`src/rtl/pipeline_hazard_ctrl_if.sv`:
```
// -----------------------------------------------------------------------------
// pipeline_hazard_ctrl_if
// Bundle between the ID stage and the hazard controller.
//   master : ID stage side. Drives the decoded instruction and branch_taken.
//            Receives stall, id_ex_flush, fwd_a/fwd_b and stall_count.
//   slave  : hazard controller side (the reverse directions).
// Signals:
//   valid_in      ID instruction valid (0 = bubble)
//   rs_in, rt_in  ID source registers
//   rd_in         ID destination register
//   reg_write_in  ID instruction writes rd_in
//   mem_read_in   ID instruction is a load
//   branch_taken  branch resolved taken; squash the ID instruction
//   stall         hold PC and IF/ID this cycle
//   id_ex_flush   clear ID/EX so a bubble enters EX next cycle
//   fwd_a, fwd_b  EX operand sources: 00 regfile, 01 EX/MEM, 10 MEM/WB
//   stall_count   saturating count of load-use stall cycles
// -----------------------------------------------------------------------------
interface pipeline_hazard_ctrl_if;
    logic        valid_in;
    logic [4:0]  rs_in;
    logic [4:0]  rt_in;
    logic [4:0]  rd_in;
    logic        reg_write_in;
    logic        mem_read_in;
    logic        branch_taken;
    logic        stall;
    logic        id_ex_flush;
    logic [1:0]  fwd_a;
    logic [1:0]  fwd_b;
    logic [15:0] stall_count;

    modport master (
        output valid_in, rs_in, rt_in, rd_in, reg_write_in, mem_read_in, branch_taken,
        input  stall, id_ex_flush, fwd_a, fwd_b, stall_count
    );

    modport slave (
        input  valid_in, rs_in, rt_in, rd_in, reg_write_in, mem_read_in, branch_taken,
        output stall, id_ex_flush, fwd_a, fwd_b, stall_count
    );
endinterface

```
`src/rtl/pipeline_hazard_ctrl.sv`:
```
// -----------------------------------------------------------------------------
// pipeline_hazard_ctrl
// Hazard detection and forwarding control for a 5-stage in-order pipeline.
// Keeps a small shadow of the destination registers in EX, MEM and WB.
// Using that shadow it:
//   - detects load-use hazards on the ID instruction (stall + flush),
//   - squashes the ID instruction on a taken branch (flush only),
//   - selects the EX operand forwarding sources one cycle ahead.
// Ports:
//   clk  single clock, rising edge
//   rst  synchronous active-high reset
//   bus  pipeline_hazard_ctrl_if.slave (ID instruction in, controls out)
// stall and id_ex_flush are combinational so they act in the same cycle.
// fwd_a, fwd_b and stall_count are registered.
// -----------------------------------------------------------------------------
module pipeline_hazard_ctrl (
    input  logic                  clk,
    input  logic                  rst,
    pipeline_hazard_ctrl_if.slave bus
);

    typedef struct packed {
        logic [4:0] rd;
        logic       wr;
        logic       ld;
    } slot_t;

    localparam int          EX_IDX    = 0;
    localparam int          MEM_IDX   = 1;
    localparam int          WB_IDX    = 2;
    localparam logic [1:0]  FWD_RF    = 2'b00;
    localparam logic [1:0]  FWD_EXMEM = 2'b01;
    localparam logic [1:0]  FWD_MEMWB = 2'b10;
    localparam logic [15:0] CNT_MAX   = 16'hFFFF;

    // Shadow slots indexed by stage: EX, MEM, WB.
    slot_t       slot_r [0:2];
    logic [1:0]  fwd_a_r;
    logic [1:0]  fwd_b_r;
    logic [15:0] stall_count_r;

    logic        load_use_s;
    logic        stall_s;
    logic        flush_s;
    logic [1:0]  fwd_a_nxt_s;
    logic [1:0]  fwd_b_nxt_s;
    slot_t       id_slot_s;

    // A slot produces register r only if it writes and r is not register 0.
    function automatic logic slot_hit(input slot_t s, input logic [4:0] r);
        return s.wr && (s.rd != 5'd0) && (s.rd == r);
    endfunction

    // Nearer producer wins: the EX-stage producer is newer than the MEM-stage one.
    function automatic logic [1:0] fwd_select(input slot_t ex_s, input slot_t mem_s,
                                              input logic [4:0] r);
        logic [1:0] sel;
        if (slot_hit(ex_s, r)) begin
            sel = FWD_EXMEM;
        end else if (slot_hit(mem_s, r)) begin
            sel = FWD_MEMWB;
        end else begin
            sel = FWD_RF;
        end
        return sel;
    endfunction

    // Hazard detection, flush/stall decode and next forwarding selection.
    always_comb begin
        load_use_s  = 1'b0;
        stall_s     = 1'b0;
        flush_s     = 1'b0;
        fwd_a_nxt_s = FWD_RF;
        fwd_b_nxt_s = FWD_RF;
        id_slot_s   = '0;

        load_use_s = bus.valid_in && slot_r[EX_IDX].ld &&
                     (slot_hit(slot_r[EX_IDX], bus.rs_in) ||
                      slot_hit(slot_r[EX_IDX], bus.rt_in));

        // Reset forces a bubble into EX and never stalls.
        // A taken branch overrides a load-use stall: the dependent instruction is squashed anyway.
        if (rst) begin
            stall_s = 1'b0;
            flush_s = 1'b1;
        end else begin
            stall_s = load_use_s && !bus.branch_taken;
            flush_s = load_use_s || bus.branch_taken;
        end

        if (flush_s || !bus.valid_in) begin
            id_slot_s   = '0;
            fwd_a_nxt_s = FWD_RF;
            fwd_b_nxt_s = FWD_RF;
        end else begin
            id_slot_s   = '{rd: bus.rd_in, wr: bus.reg_write_in, ld: bus.mem_read_in};
            fwd_a_nxt_s = fwd_select(slot_r[EX_IDX], slot_r[MEM_IDX], bus.rs_in);
            fwd_b_nxt_s = fwd_select(slot_r[EX_IDX], slot_r[MEM_IDX], bus.rt_in);
        end
    end

    // Shadow pipeline shift, registered forwarding selects and the saturating stall counter.
    always_ff @(posedge clk) begin
        if (rst) begin
            for (int i = 0; i < 3; i++) begin
                slot_r[i] <= '0;
            end
            fwd_a_r       <= FWD_RF;
            fwd_b_r       <= FWD_RF;
            stall_count_r <= 16'd0;
        end else begin
            slot_r[EX_IDX]  <= id_slot_s;
            // Only EX needs the load flag; downstream slots carry rd/wr only.
            slot_r[MEM_IDX] <= '{rd: slot_r[EX_IDX].rd, wr: slot_r[EX_IDX].wr, ld: 1'b0};
            slot_r[WB_IDX]  <= slot_r[MEM_IDX];
            fwd_a_r         <= fwd_a_nxt_s;
            fwd_b_r         <= fwd_b_nxt_s;
            if (stall_s && (stall_count_r != CNT_MAX)) begin
                stall_count_r <= stall_count_r + 16'd1;
            end else begin
                stall_count_r <= stall_count_r;
            end
        end
    end

    assign bus.stall       = stall_s;
    assign bus.id_ex_flush = flush_s;
    assign bus.fwd_a       = fwd_a_r;
    assign bus.fwd_b       = fwd_b_r;
    assign bus.stall_count = stall_count_r;

endmodule

```
`src/flat_wrapper.sv`:
```
// flat-port wrapper written by rule: the top's interface ports become plain ports
module pipeline_hazard_ctrl_flat 
  (clk, rst, bus_valid_in, bus_rs_in, bus_rt_in, bus_rd_in, bus_reg_write_in, bus_mem_read_in, bus_branch_taken, bus_stall, bus_id_ex_flush, bus_fwd_a, bus_fwd_b, bus_stall_count);
  pipeline_hazard_ctrl_if bus_i ();
  input  logic clk;
  input  logic rst;
  input wire logic [$bits(bus_i.valid_in)-1:0] bus_valid_in;
  input wire logic [$bits(bus_i.rs_in)-1:0] bus_rs_in;
  input wire logic [$bits(bus_i.rt_in)-1:0] bus_rt_in;
  input wire logic [$bits(bus_i.rd_in)-1:0] bus_rd_in;
  input wire logic [$bits(bus_i.reg_write_in)-1:0] bus_reg_write_in;
  input wire logic [$bits(bus_i.mem_read_in)-1:0] bus_mem_read_in;
  input wire logic [$bits(bus_i.branch_taken)-1:0] bus_branch_taken;
  output wire logic [$bits(bus_i.stall)-1:0] bus_stall;
  output wire logic [$bits(bus_i.id_ex_flush)-1:0] bus_id_ex_flush;
  output wire logic [$bits(bus_i.fwd_a)-1:0] bus_fwd_a;
  output wire logic [$bits(bus_i.fwd_b)-1:0] bus_fwd_b;
  output wire logic [$bits(bus_i.stall_count)-1:0] bus_stall_count;
  assign bus_i.valid_in = bus_valid_in;
  assign bus_i.rs_in = bus_rs_in;
  assign bus_i.rt_in = bus_rt_in;
  assign bus_i.rd_in = bus_rd_in;
  assign bus_i.reg_write_in = bus_reg_write_in;
  assign bus_i.mem_read_in = bus_mem_read_in;
  assign bus_i.branch_taken = bus_branch_taken;
  assign bus_stall = bus_i.stall;
  assign bus_id_ex_flush = bus_i.id_ex_flush;
  assign bus_fwd_a = bus_i.fwd_a;
  assign bus_fwd_b = bus_i.fwd_b;
  assign bus_stall_count = bus_i.stall_count;
  pipeline_hazard_ctrl u_core (.clk(clk), .rst(rst), .bus(bus_i));
endmodule
```
`config.mk`:
```
export PLATFORM = asap7
export DESIGN_NAME = pipeline_hazard_ctrl_flat
export DESIGN_NICKNAME = d
export VERILOG_FILES = /design/src/rtl/pipeline_hazard_ctrl_if.sv /design/src/rtl/pipeline_hazard_ctrl.sv /design/src/flat_wrapper.sv
export SDC_FILE = /design/constraint.sdc
export NUM_CORES = 1
export LEC_CHECK = 0
export BUFFER_PORTS_ARGS = -buffer_cell BUFx2_ASAP7_75t_R
export CORE_AREA = 1 1 10.4 10.6
export CORNER = BC
export DETAILED_ROUTE_END_ITERATION = 10
export DIE_AREA = 0 0 11.4 11.6
export PLACE_DENSITY = 0.54
export SLEW_MARGIN = 40
export SYNTH_ARGS = -nofsm -noshare
export SYNTH_HDL_FRONTEND = slang
export SYNTH_SLANG_ARGS = --single-unit
```
`constraint.sdc`:
```
# times in ps, capacitances in fF
create_clock -name clk -period 340 [get_ports clk]
set_clock_uncertainty 5 [all_clocks]
set_input_delay 51 -clock clk [delete_from_list [all_inputs] [get_ports clk]]
set_output_delay 51 -clock clk [all_outputs]
set_load 0.5 [all_outputs]
```
==> flow_summary.ini, run 1 <==
[run_status]
outcome = finished clean

[placed_design]
io_buffers = 42
gp_congestion = 0.526
pre_cts_slack_ps = 86.9
hpwl_microns = 404

[clocking]
cts-buffers-inserted = 5
postCtsSetupRepairBufs = 0
clk_pin_slew_worst_paths_ps = 25
cts_htree_levels = 2
insertion_delay_ps = 38
cts_resized = 0
cts_tree = done
cts_sinks = 33
root_buffer = BUFx2
postCtsHoldBufs = 0
cts_max_path_buffers = 2

[power]
netSwitchingPower_uw = 66.7
p_seq_frac = 0.500
powerDensity_mw_per_mm2 = 9530
clock_power_share = 0.412
power_uw = 297
p_comb_frac = 0.088
p_sw_frac = 0.225
p_int_uw = 230
p_leak_uw = 0.0190
peakVddDrop_mv = 3.09

[finish]
fin_util = 0.353
synthToLayoutAreaGrowth_pct = 21.8
diodes = 0
final_net_count = 260
drive_above_1_share = 0.408

[timing]
setup_slack_ps = 54.6
slew_viol_final = 0
slew_headroom = 0.757
layout_worst_path_cycle_share = 0.839
tightest_slew_ps = 77.9
max_freq_mhz = 3500
fin_setup_tns_ps = 0
finalSetupViolCount = 0
layout_min_cycle_time_ps = 285
grt_setup_unrepaired = no
hold_viol = 0

[route]
wl_m2_microns = 218
m4RoutedLength_microns = 36
via_per_inst = 5.81
wl_per_cell_microns = 1.65
m3_length_microns = 234
route.detailed.drc = 0
vias = 1801
dr.pass1.iters = 2
antenna_left = 0
drt-initial-drc-count = 44
drt-total-wl_microns = 511

[worst_hold_path]
worstHoldPathType = primary input to flip-flop

[logic_synthesis]
ys_seq_elements = 33
synth_nets = 217
yosys_warnings = 1
netlist_instances = 196
yosysSeqAreaShare = 0.376
yosysUniqueCellTypes = 27
syn_area_sq_um = 25.6
avgSynthCellArea_sq_um = 0.130

[die]
dieArea_sq_um = 132
coreArea_sq_um = 88.3
num_rows = 35
io_pins = 43
initial_core_util = 0.290
fp.dieH_microns = 11.6
die_x_microns = 11.4

[critical_path]
worstRegToRegCells = 5
r2r_start = u_core.bus.stall_count[2]
start_kind = flip-flop
crit_fanout = 4
cp_slowest_stage_delay_ps = 53
reg2reg_setup_slack_ps = 91
critical_path_class = flip-flop to output pin
slowest_stage = DFFHQNx1
arrival_ps = 229
rr_endpoint = u_core.bus.stall_count[11]
required_ps = 284
path_depth = 6
cp-end-kind = output pin
endpoint = bus_id_ex_flush
crit_chain = XNOR2x2 -> OR5x1 -> AO21x1 -> OA21x2 -> INVx1 -> BUFx2
worst-path-buf-inv = 2
startpoint = u_core.slot_r[0][3]
cpLargestDelayFamily = flip-flops

[global_route]
first_global_vias = 1751
grt_pass1_wl_microns = 812
grt_usage = 0.0482
grt_max_degree = 15
gr-total-overflow = 0

[job]
drv_cap = 0
-- logic make-up after synthesis --
group / count (synthesis) / synth area share
buffers and inverters: 33 / 0.0679
AND/OR/NAND/NOR: 77 / 0.284
flip-flops: 33 / 0.376
XOR/XNOR: 20 / 0.125
AO/OA/AOI/OAI: 33 / 0.146
-- power groups by stage --
stage	registers [uW]	logic [uW]	clock network, uW
after detailed placement	154	26.3	0
after CTS	148	26.4	124
after global placement	154	26.2	0
after floorplan	154	18.0	0
after global routing	149	27.3	128
final	148	26.2	122
-- cells in the mapped netlist, drive strengths merged --
master	n	area share
AOI21	3	0.014
INV	27	0.047
OA21	1	0.0040
OAI21	1	0.0046
AND2	9	0.031
DFFHQN	33	0.38
NAND2	3	0.010
AO211	1	0.0091
OAI22	1	0.0057
NOR2	20	0.068
AOI211	1	0.0068
OA31	1	0.0086
OR5	8	0.037
AND4	6	0.024
AO21	14	0.048
OR3	9	0.031
AND5	4	0.018
AND3	9	0.031
OR2	5	0.018
OA211	10	0.046
XNOR2	20	0.13
OR4	4	0.016
BUF	6	0.021
-- final cells by class --
cell class                 instances  area [sq um]
fill                             468          57.2
multi-input combinational        130          14.2
sequential                        33          9.62
timing repair buffer              42          3.06
tap                               70          2.04
inverter                          27          1.21
clock buffer                       7         0.919
clock inverter                     1        0.0729
-- sequential cells by signal, summed over array words and instances (netlist names) --
signal / count
u_core.bus.fwd_a: 2
u_core.bus.fwd_b: 2
u_core.bus.stall_count: 16
u_core.slot_r: 13
-- per-stage QoR --
step | cells | instance area, sq um | hold WS (ps)
global route | 310 | 31.1 | 14.3
finish | 310 | 31.1 | 17.5
detailed placement | 302 | 30.1 | 36.6
CTS | 310 | 31.1 | 16.7
global placement | 302 | 30.1 | 36.7
floorplan | 196 | 25.6 | 32.8
-- cell usage in the layout, fill, tap and decap left out, drive strengths merged, types with 3 or more instances in the layout --
| master | Yosys | layout |
|---|---|---|
| OR2 | 5 | 5 |
| AO21 | 14 | 14 |
| AND2 | 9 | 9 |
| AND4 | 6 | 6 |
| AND3 | 9 | 9 |
| OA211 | 10 | 10 |
| BUF | 6 | 49 |
| AND5 | 4 | 4 |
| AOI21 | 3 | 3 |
| XNOR2 | 20 | 20 |
| DFFHQN | 33 | 33 |
| OR5 | 8 | 8 |
| INV | 27 | 28 |
| OR3 | 9 | 9 |
| OR4 | 4 | 4 |
| NOR2 | 20 | 20 |
| NAND2 | 3 | 3 |
-- worst min path at each step --
stage | start | depth (start not counted) | end
6_report | bus_rd_in[3] | 2 | u_core.slot_r[0][5]
5_1_grt | bus_rd_in[0] | 2 | u_core.slot_r[0][2]
4_1_cts | bus_rd_in[4] | 2 | u_core.slot_r[0][6]
3_5_place_dp | u_core.bus.stall_count[14] | 1 | u_core.bus.stall_count[14]
3_3_place_gp | u_core.bus.stall_count[14] | 1 | u_core.bus.stall_count[14]
2_1_floorplan | u_core.slot_r[0][1] | 1 | u_core.slot_r[0][8]
-- layer usage --
layer,GRT usage,vias to the layer above,share of wire
M1,-,761,-
M2,0.107,934,0.43
M3,0.0926,80,0.46
M4,0.0186,26,0.070
M5,0.0178,0,0.041
M6,0,0,0
M7,0,-,0
(Power assumes the default switching activity.)
==> inputs of run 2 (changes only) <==
- PLACE_DENSITY: 0.54 -> 0.55
- clock period: 340 -> 245 ps (I/O delays scaled with it)
==> flow_summary.ini, run 2 (synthesized netlist as in run 1, its figures left out) <==
[run_status]
outcome = finished with violations
violations = negative setup slack

[clocking]
clk_pin_slew_worst_paths_ps = 22
insertion_delay_ps = 38
cts-buffers-inserted = 5
cts_htree_levels = 2
cts_tree = done
cts_max_path_buffers = 2
root_buffer = BUFx2
cts_sinks = 33

[global_route]
first_global_vias = 1915
grt_max_degree = 13
gr-total-overflow = 0
grt_usage = 0.0513
grt_pass1_wl_microns = 873

[critical_path]
slowest_stage = DFFHQNx1
critical_path_class = flip-flop to output pin
cp-end-kind = output pin
arrival_ps = 214
crit_fanout = 4
crit_top_cell = BUFx3
required_ps = 203
cpLargestDelayFamily = flip-flops
crit_chain = XNOR2x2 -> OR5x1 -> BUFx3 -> AO211x2 -> INVx3 -> BUFx3
start_kind = flip-flop
worst-path-buf-inv = 3
cp_slowest_stage_delay_ps = 50

[power]
power_uw = 361
clock_power_share = 0.321
p_int_uw = 273
peakVddDrop_mv = 2.52
p_sw_frac = 0.245
p_leak_uw = 0.0216
p_seq_frac = 0.570
netSwitchingPower_uw = 88.4
powerDensity_mw_per_mm2 = 11100
p_comb_frac = 0.110

[timing]
max_freq_mhz = 3910
slew_viol_final = 0
slew_headroom = 0.779
tightest_slew_ps = 70.8
fin_setup_tns_ps = -21.8
setup_slack_ps = -11.0
layout_min_cycle_time_ps = 256
finalSetupViolCount = 2
layout_worst_path_cycle_share = 1.04
hold_viol = 0
grt_setup_unrepaired = yes

[die]
initial_core_util = 0.290
coreArea_sq_um = 88.3
fp.dieH_microns = 11.6
num_rows = 35
die_x_microns = 11.4
dieArea_sq_um = 132
io_pins = 43

[finish]
fin_util = 0.369
layout_common_cells = BUFx2 (46), DFFHQNx1 (32), INVx1 (26)
largest_reg_flops = 16
fin_cells = 330
synthToLayoutAreaGrowth_pct = 27.4
diodes = 0
drive_above_1_share = 0.462
final_common_cell = BUFx2
final_net_count = 280

[route]
drt-initial-drc-count = 19
via_per_inst = 5.85
m4RoutedLength_microns = 35
wl_m2_microns = 216
antenna_left = 0
wl_per_cell_microns = 1.63
drt-total-wl_microns = 539
m3_length_microns = 258
route.detailed.drc = 0
vias = 1931
dr.pass1.iters = 4

[worst_hold_path]
worstHoldPathType = primary input to flip-flop

[placed_design]
gp_congestion = 0.553
io_buffers = 42
hpwl_microns = 421
placed_cells = 310

[job]
drv_cap = 0
[run 2: changes by cell type in the layout (fill, tap and decap cells not counted), sizes merged]
cell / change
BUF: +20
[run 2: repair_timing]
item                       in CTS  in global routing
gates cloned                    0                  0
pin swaps                       7                  3
setup endpoints to repair       2                  2
hold buffers                    0                  0
hold endpoints to repair        0                  0
setup buffers                   9                  3
resized for setup               4                  0
[run 2: metrics by stage]
step | hold WS (ps) | area (sq um) | worst slack, ps
6_report | 4.76 | 32.6 | -11.0
5_1_grt | 1.98 | 32.6 | -18.3
4_1_cts | 3.70 | 32.3 | -14.0
3_5_place_dp | 34.7 | 30.8 | 16.9
3_3_place_gp | 35.1 | 30.8 | 19.8
2_1_floorplan | 32.8 | 25.6 | 26.8
[run 2: path summary, 6_finish.rpt]
kind | end | depth (start not counted) | startpoint | slack [ps]
hold reg to reg | u_core.slot_r[0][8] | 1 | u_core.slot_r[0][1] | 32
setup / recovery | bus_stall | 6 | u_core.slot_r[0][3] | -11
setup reg to reg | u_core.bus.stall_count[11] | 7 | u_core.slot_r[0][3] | 10
hold / removal | u_core.slot_r[0][2] | 2 | bus_rd_in[0] | 5
[run 2: power by group through the flow]
stage / clock network, uW / logic (uW) / registers [uW]
after global placement: 0 / 36.8 / 214
after CTS: 119 / 38.8 / 206
after detailed placement: 0 / 36.7 / 214
after floorplan: 0 / 25.0 / 214
after global routing: 125 / 41.2 / 206
final: 116 / 39.5 / 206
[run 2: area by class of cell]
cell class | instances | area (sq um)
tap | 70 | 2.04
inverter | 27 | 1.21
clock inverter | 1 | 0.0729
clock buffer | 7 | 0.554
multi-input combinational | 130 | 14.2
timing repair buffer | 62 | 4.84
sequential | 33 | 9.64
fill | 468 | 55.7
[run 2: layer usage]
layer | up-vias | GRT usage | part of all wire
M1 | 801 | - | -
M2 | 1011 | 0.105 | 0.40
M3 | 88 | 0.104 | 0.48
M4 | 31 | 0.0186 | 0.065
M5 | 0 | 0.0224 | 0.052
M6 | 0 | 0 | 0
M7 | - | 0 | 0
[run 2: worst register-to-register path: stages (launching register included)]
cell      delay, ps
DFFHQNx1         50
XNOR2x2          28
OR5x1            40
BUFx3            18
AO211x2          20
BUFx3            20
OR3x1            29
OA211x2          27
==> inputs of run 3 (changes only) <==
- CELL_PAD_IN_SITES_DETAIL_PLACEMENT: not set -> 1
- CELL_PAD_IN_SITES_GLOBAL_PLACEMENT: not set -> 1
- PLACE_DENSITY: 0.55 -> 0.66
==> flow_summary.ini, run 3 (synthesized netlist as in run 1, its figures left out) <==
[clocking]
cts_max_path_buffers = 2
postCtsHoldBufs = 0
clk_pin_slew_worst_paths_ps = 23
cts-buffers-inserted = 5
cts_tree = done
cts_sinks = 33
root_buffer = BUFx2
insertion_delay_ps = 38
cts_htree_levels = 2

[timing]
finalSetupViolCount = 2
hold_viol = 0
grt_setup_unrepaired = yes
slew_viol_final = 0
layout_worst_path_cycle_share = 1.04
setup_slack_ps = -10.1
fin_setup_tns_ps = -18.1
tightest_slew_ps = 64.1
max_freq_mhz = 3920
layout_min_cycle_time_ps = 255
slew_headroom = 0.800

[die]
coreArea_sq_um = 88.3
initial_core_util = 0.290
die_x_microns = 11.4
fp.dieH_microns = 11.6
num_rows = 35
dieArea_sq_um = 132
io_pins = 43

[route]
drt-initial-drc-count = 30
dr.pass1.iters = 3
drt-total-wl_microns = 562
vias = 1901
wl_per_cell_microns = 1.70
route.detailed.drc = 0
via_per_inst = 5.74
antenna_left = 0

[placed_design]
pre_cts_slack_ps = 16.8
placed_area_sq_um = 30.8
hpwl_microns = 442
io_buffers = 42
gp_congestion = 0.525

[power]
p_seq_frac = 0.525
p_sw_frac = 0.228
netSwitchingPower_uw = 89.5
power_uw = 392
clock_power_share = 0.374
powerDensity_mw_per_mm2 = 11900
peakVddDrop_mv = 2.08
p_int_uw = 303
p_comb_frac = 0.102
p_leak_uw = 0.0221

[critical_path]
arrival_ps = 213
r2r_start = u_core.slot_r[0][3]
reg2reg_setup_slack_ps = 8
worstRegToRegCells = 9
start_kind = flip-flop
crit_fanout = 4
rr_endpoint = u_core.bus.stall_count[5]
critical_path_class = flip-flop to output pin
required_ps = 203
cp-end-kind = output pin

[finish]
layout_common_cells = BUFx2 (45), DFFHQNx1 (31), INVx1 (25)
largest_reg_flops = 16
final_net_count = 281
final_cell_area_sq_um = 32.9
drive_above_1_share = 0.471
final_common_cell = BUFx2
synthToLayoutAreaGrowth_pct = 28.7
diodes = 0

[global_route]
grt_pass1_wl_microns = 900
grt_max_degree = 14
grt_usage = 0.0533
first_global_vias = 1952
gr-total-overflow = 0

[worst_hold_path]
min_path_cells = 2
worstHoldPathType = primary input to flip-flop
min_from = bus_rd_in[0]
hold_end = u_core.slot_r[0][2]

[run_status]
outcome = finished with violations
violations = negative setup slack

[job]
drv_cap = 0
run 3: routing by layer:
metal,global-route usage,routed length (microns),share of wire,vias up
M4,0.0168,33,0.059,29
M5,0.0234,29,0.052,0
M3,0.111,276,0.49,71
M6,0,0,0,0
M7,0,0,0,-
M2,0.108,223,0.40,998
M1,-,-,-,803
run 3: cell type report:
class | instances | area, sq um
clock buffers | 8 | 0.831
fillers | 541 | 55.4
inverters | 27 | 1.22
multi-input cells | 130 | 14.2
flip-flops and latches | 33 | 9.65
well taps | 70 | 2.04
repair buffers | 63 | 4.93
run 3: stage by stage:
step	hold WS [ps]	utilization	instances
final	3.92	0.373	331
after global routing	0.830	0.373	331
after CTS	2.51	0.368	327
after detailed placement	36.4	0.349	310
after global placement	36.4	0.349	310
after floorplan	32.8	-	196
run 3: how the worst max path moves through the flow:
| stage | slack, ps | start | to |
|---|---|---|---|
| 6_report | -10 | u_core.slot_r[0][3] | bus_stall |
| 3_5_place_dp | 17 | u_core.slot_r[0][3] | bus_id_ex_flush |
| 2_1_floorplan | 27 | u_core.bus.stall_count[2] | u_core.bus.stall_count[5] |
| 5_1_grt | -18 | u_core.slot_r[0][3] | bus_stall |
| 4_1_cts | -15 | u_core.slot_r[0][4] | bus_id_ex_flush |
| 3_3_place_gp | 19 | u_core.slot_r[0][3] | bus_id_ex_flush |
run 3: critical path, stage by stage (launching register included):
cell	delay (ps)
DFFHQNx2	51
XNOR2x2	27
OR5x1	38
BUFx3	17
AO211x2	20
INVx3	8
BUFx3	12
run 3: timing repair:
item                       in CTS  in global routing
setup endpoints to repair       2                  2
setup buffers                   9                  4
pin swaps                       5                  4
cloned                          0                  0
gates resized for setup         5                  1
run 3: power groups by stage:
stage	registers (uW)	logic (uW)	clock network, uW
2_1_floorplan	214	25.0	0
3_3_place_gp	214	36.9	0
3_5_place_dp	214	37.0	0
4_1_cts	206	38.9	150
5_1_grt	206	41.4	157
6_report	206	39.8	147
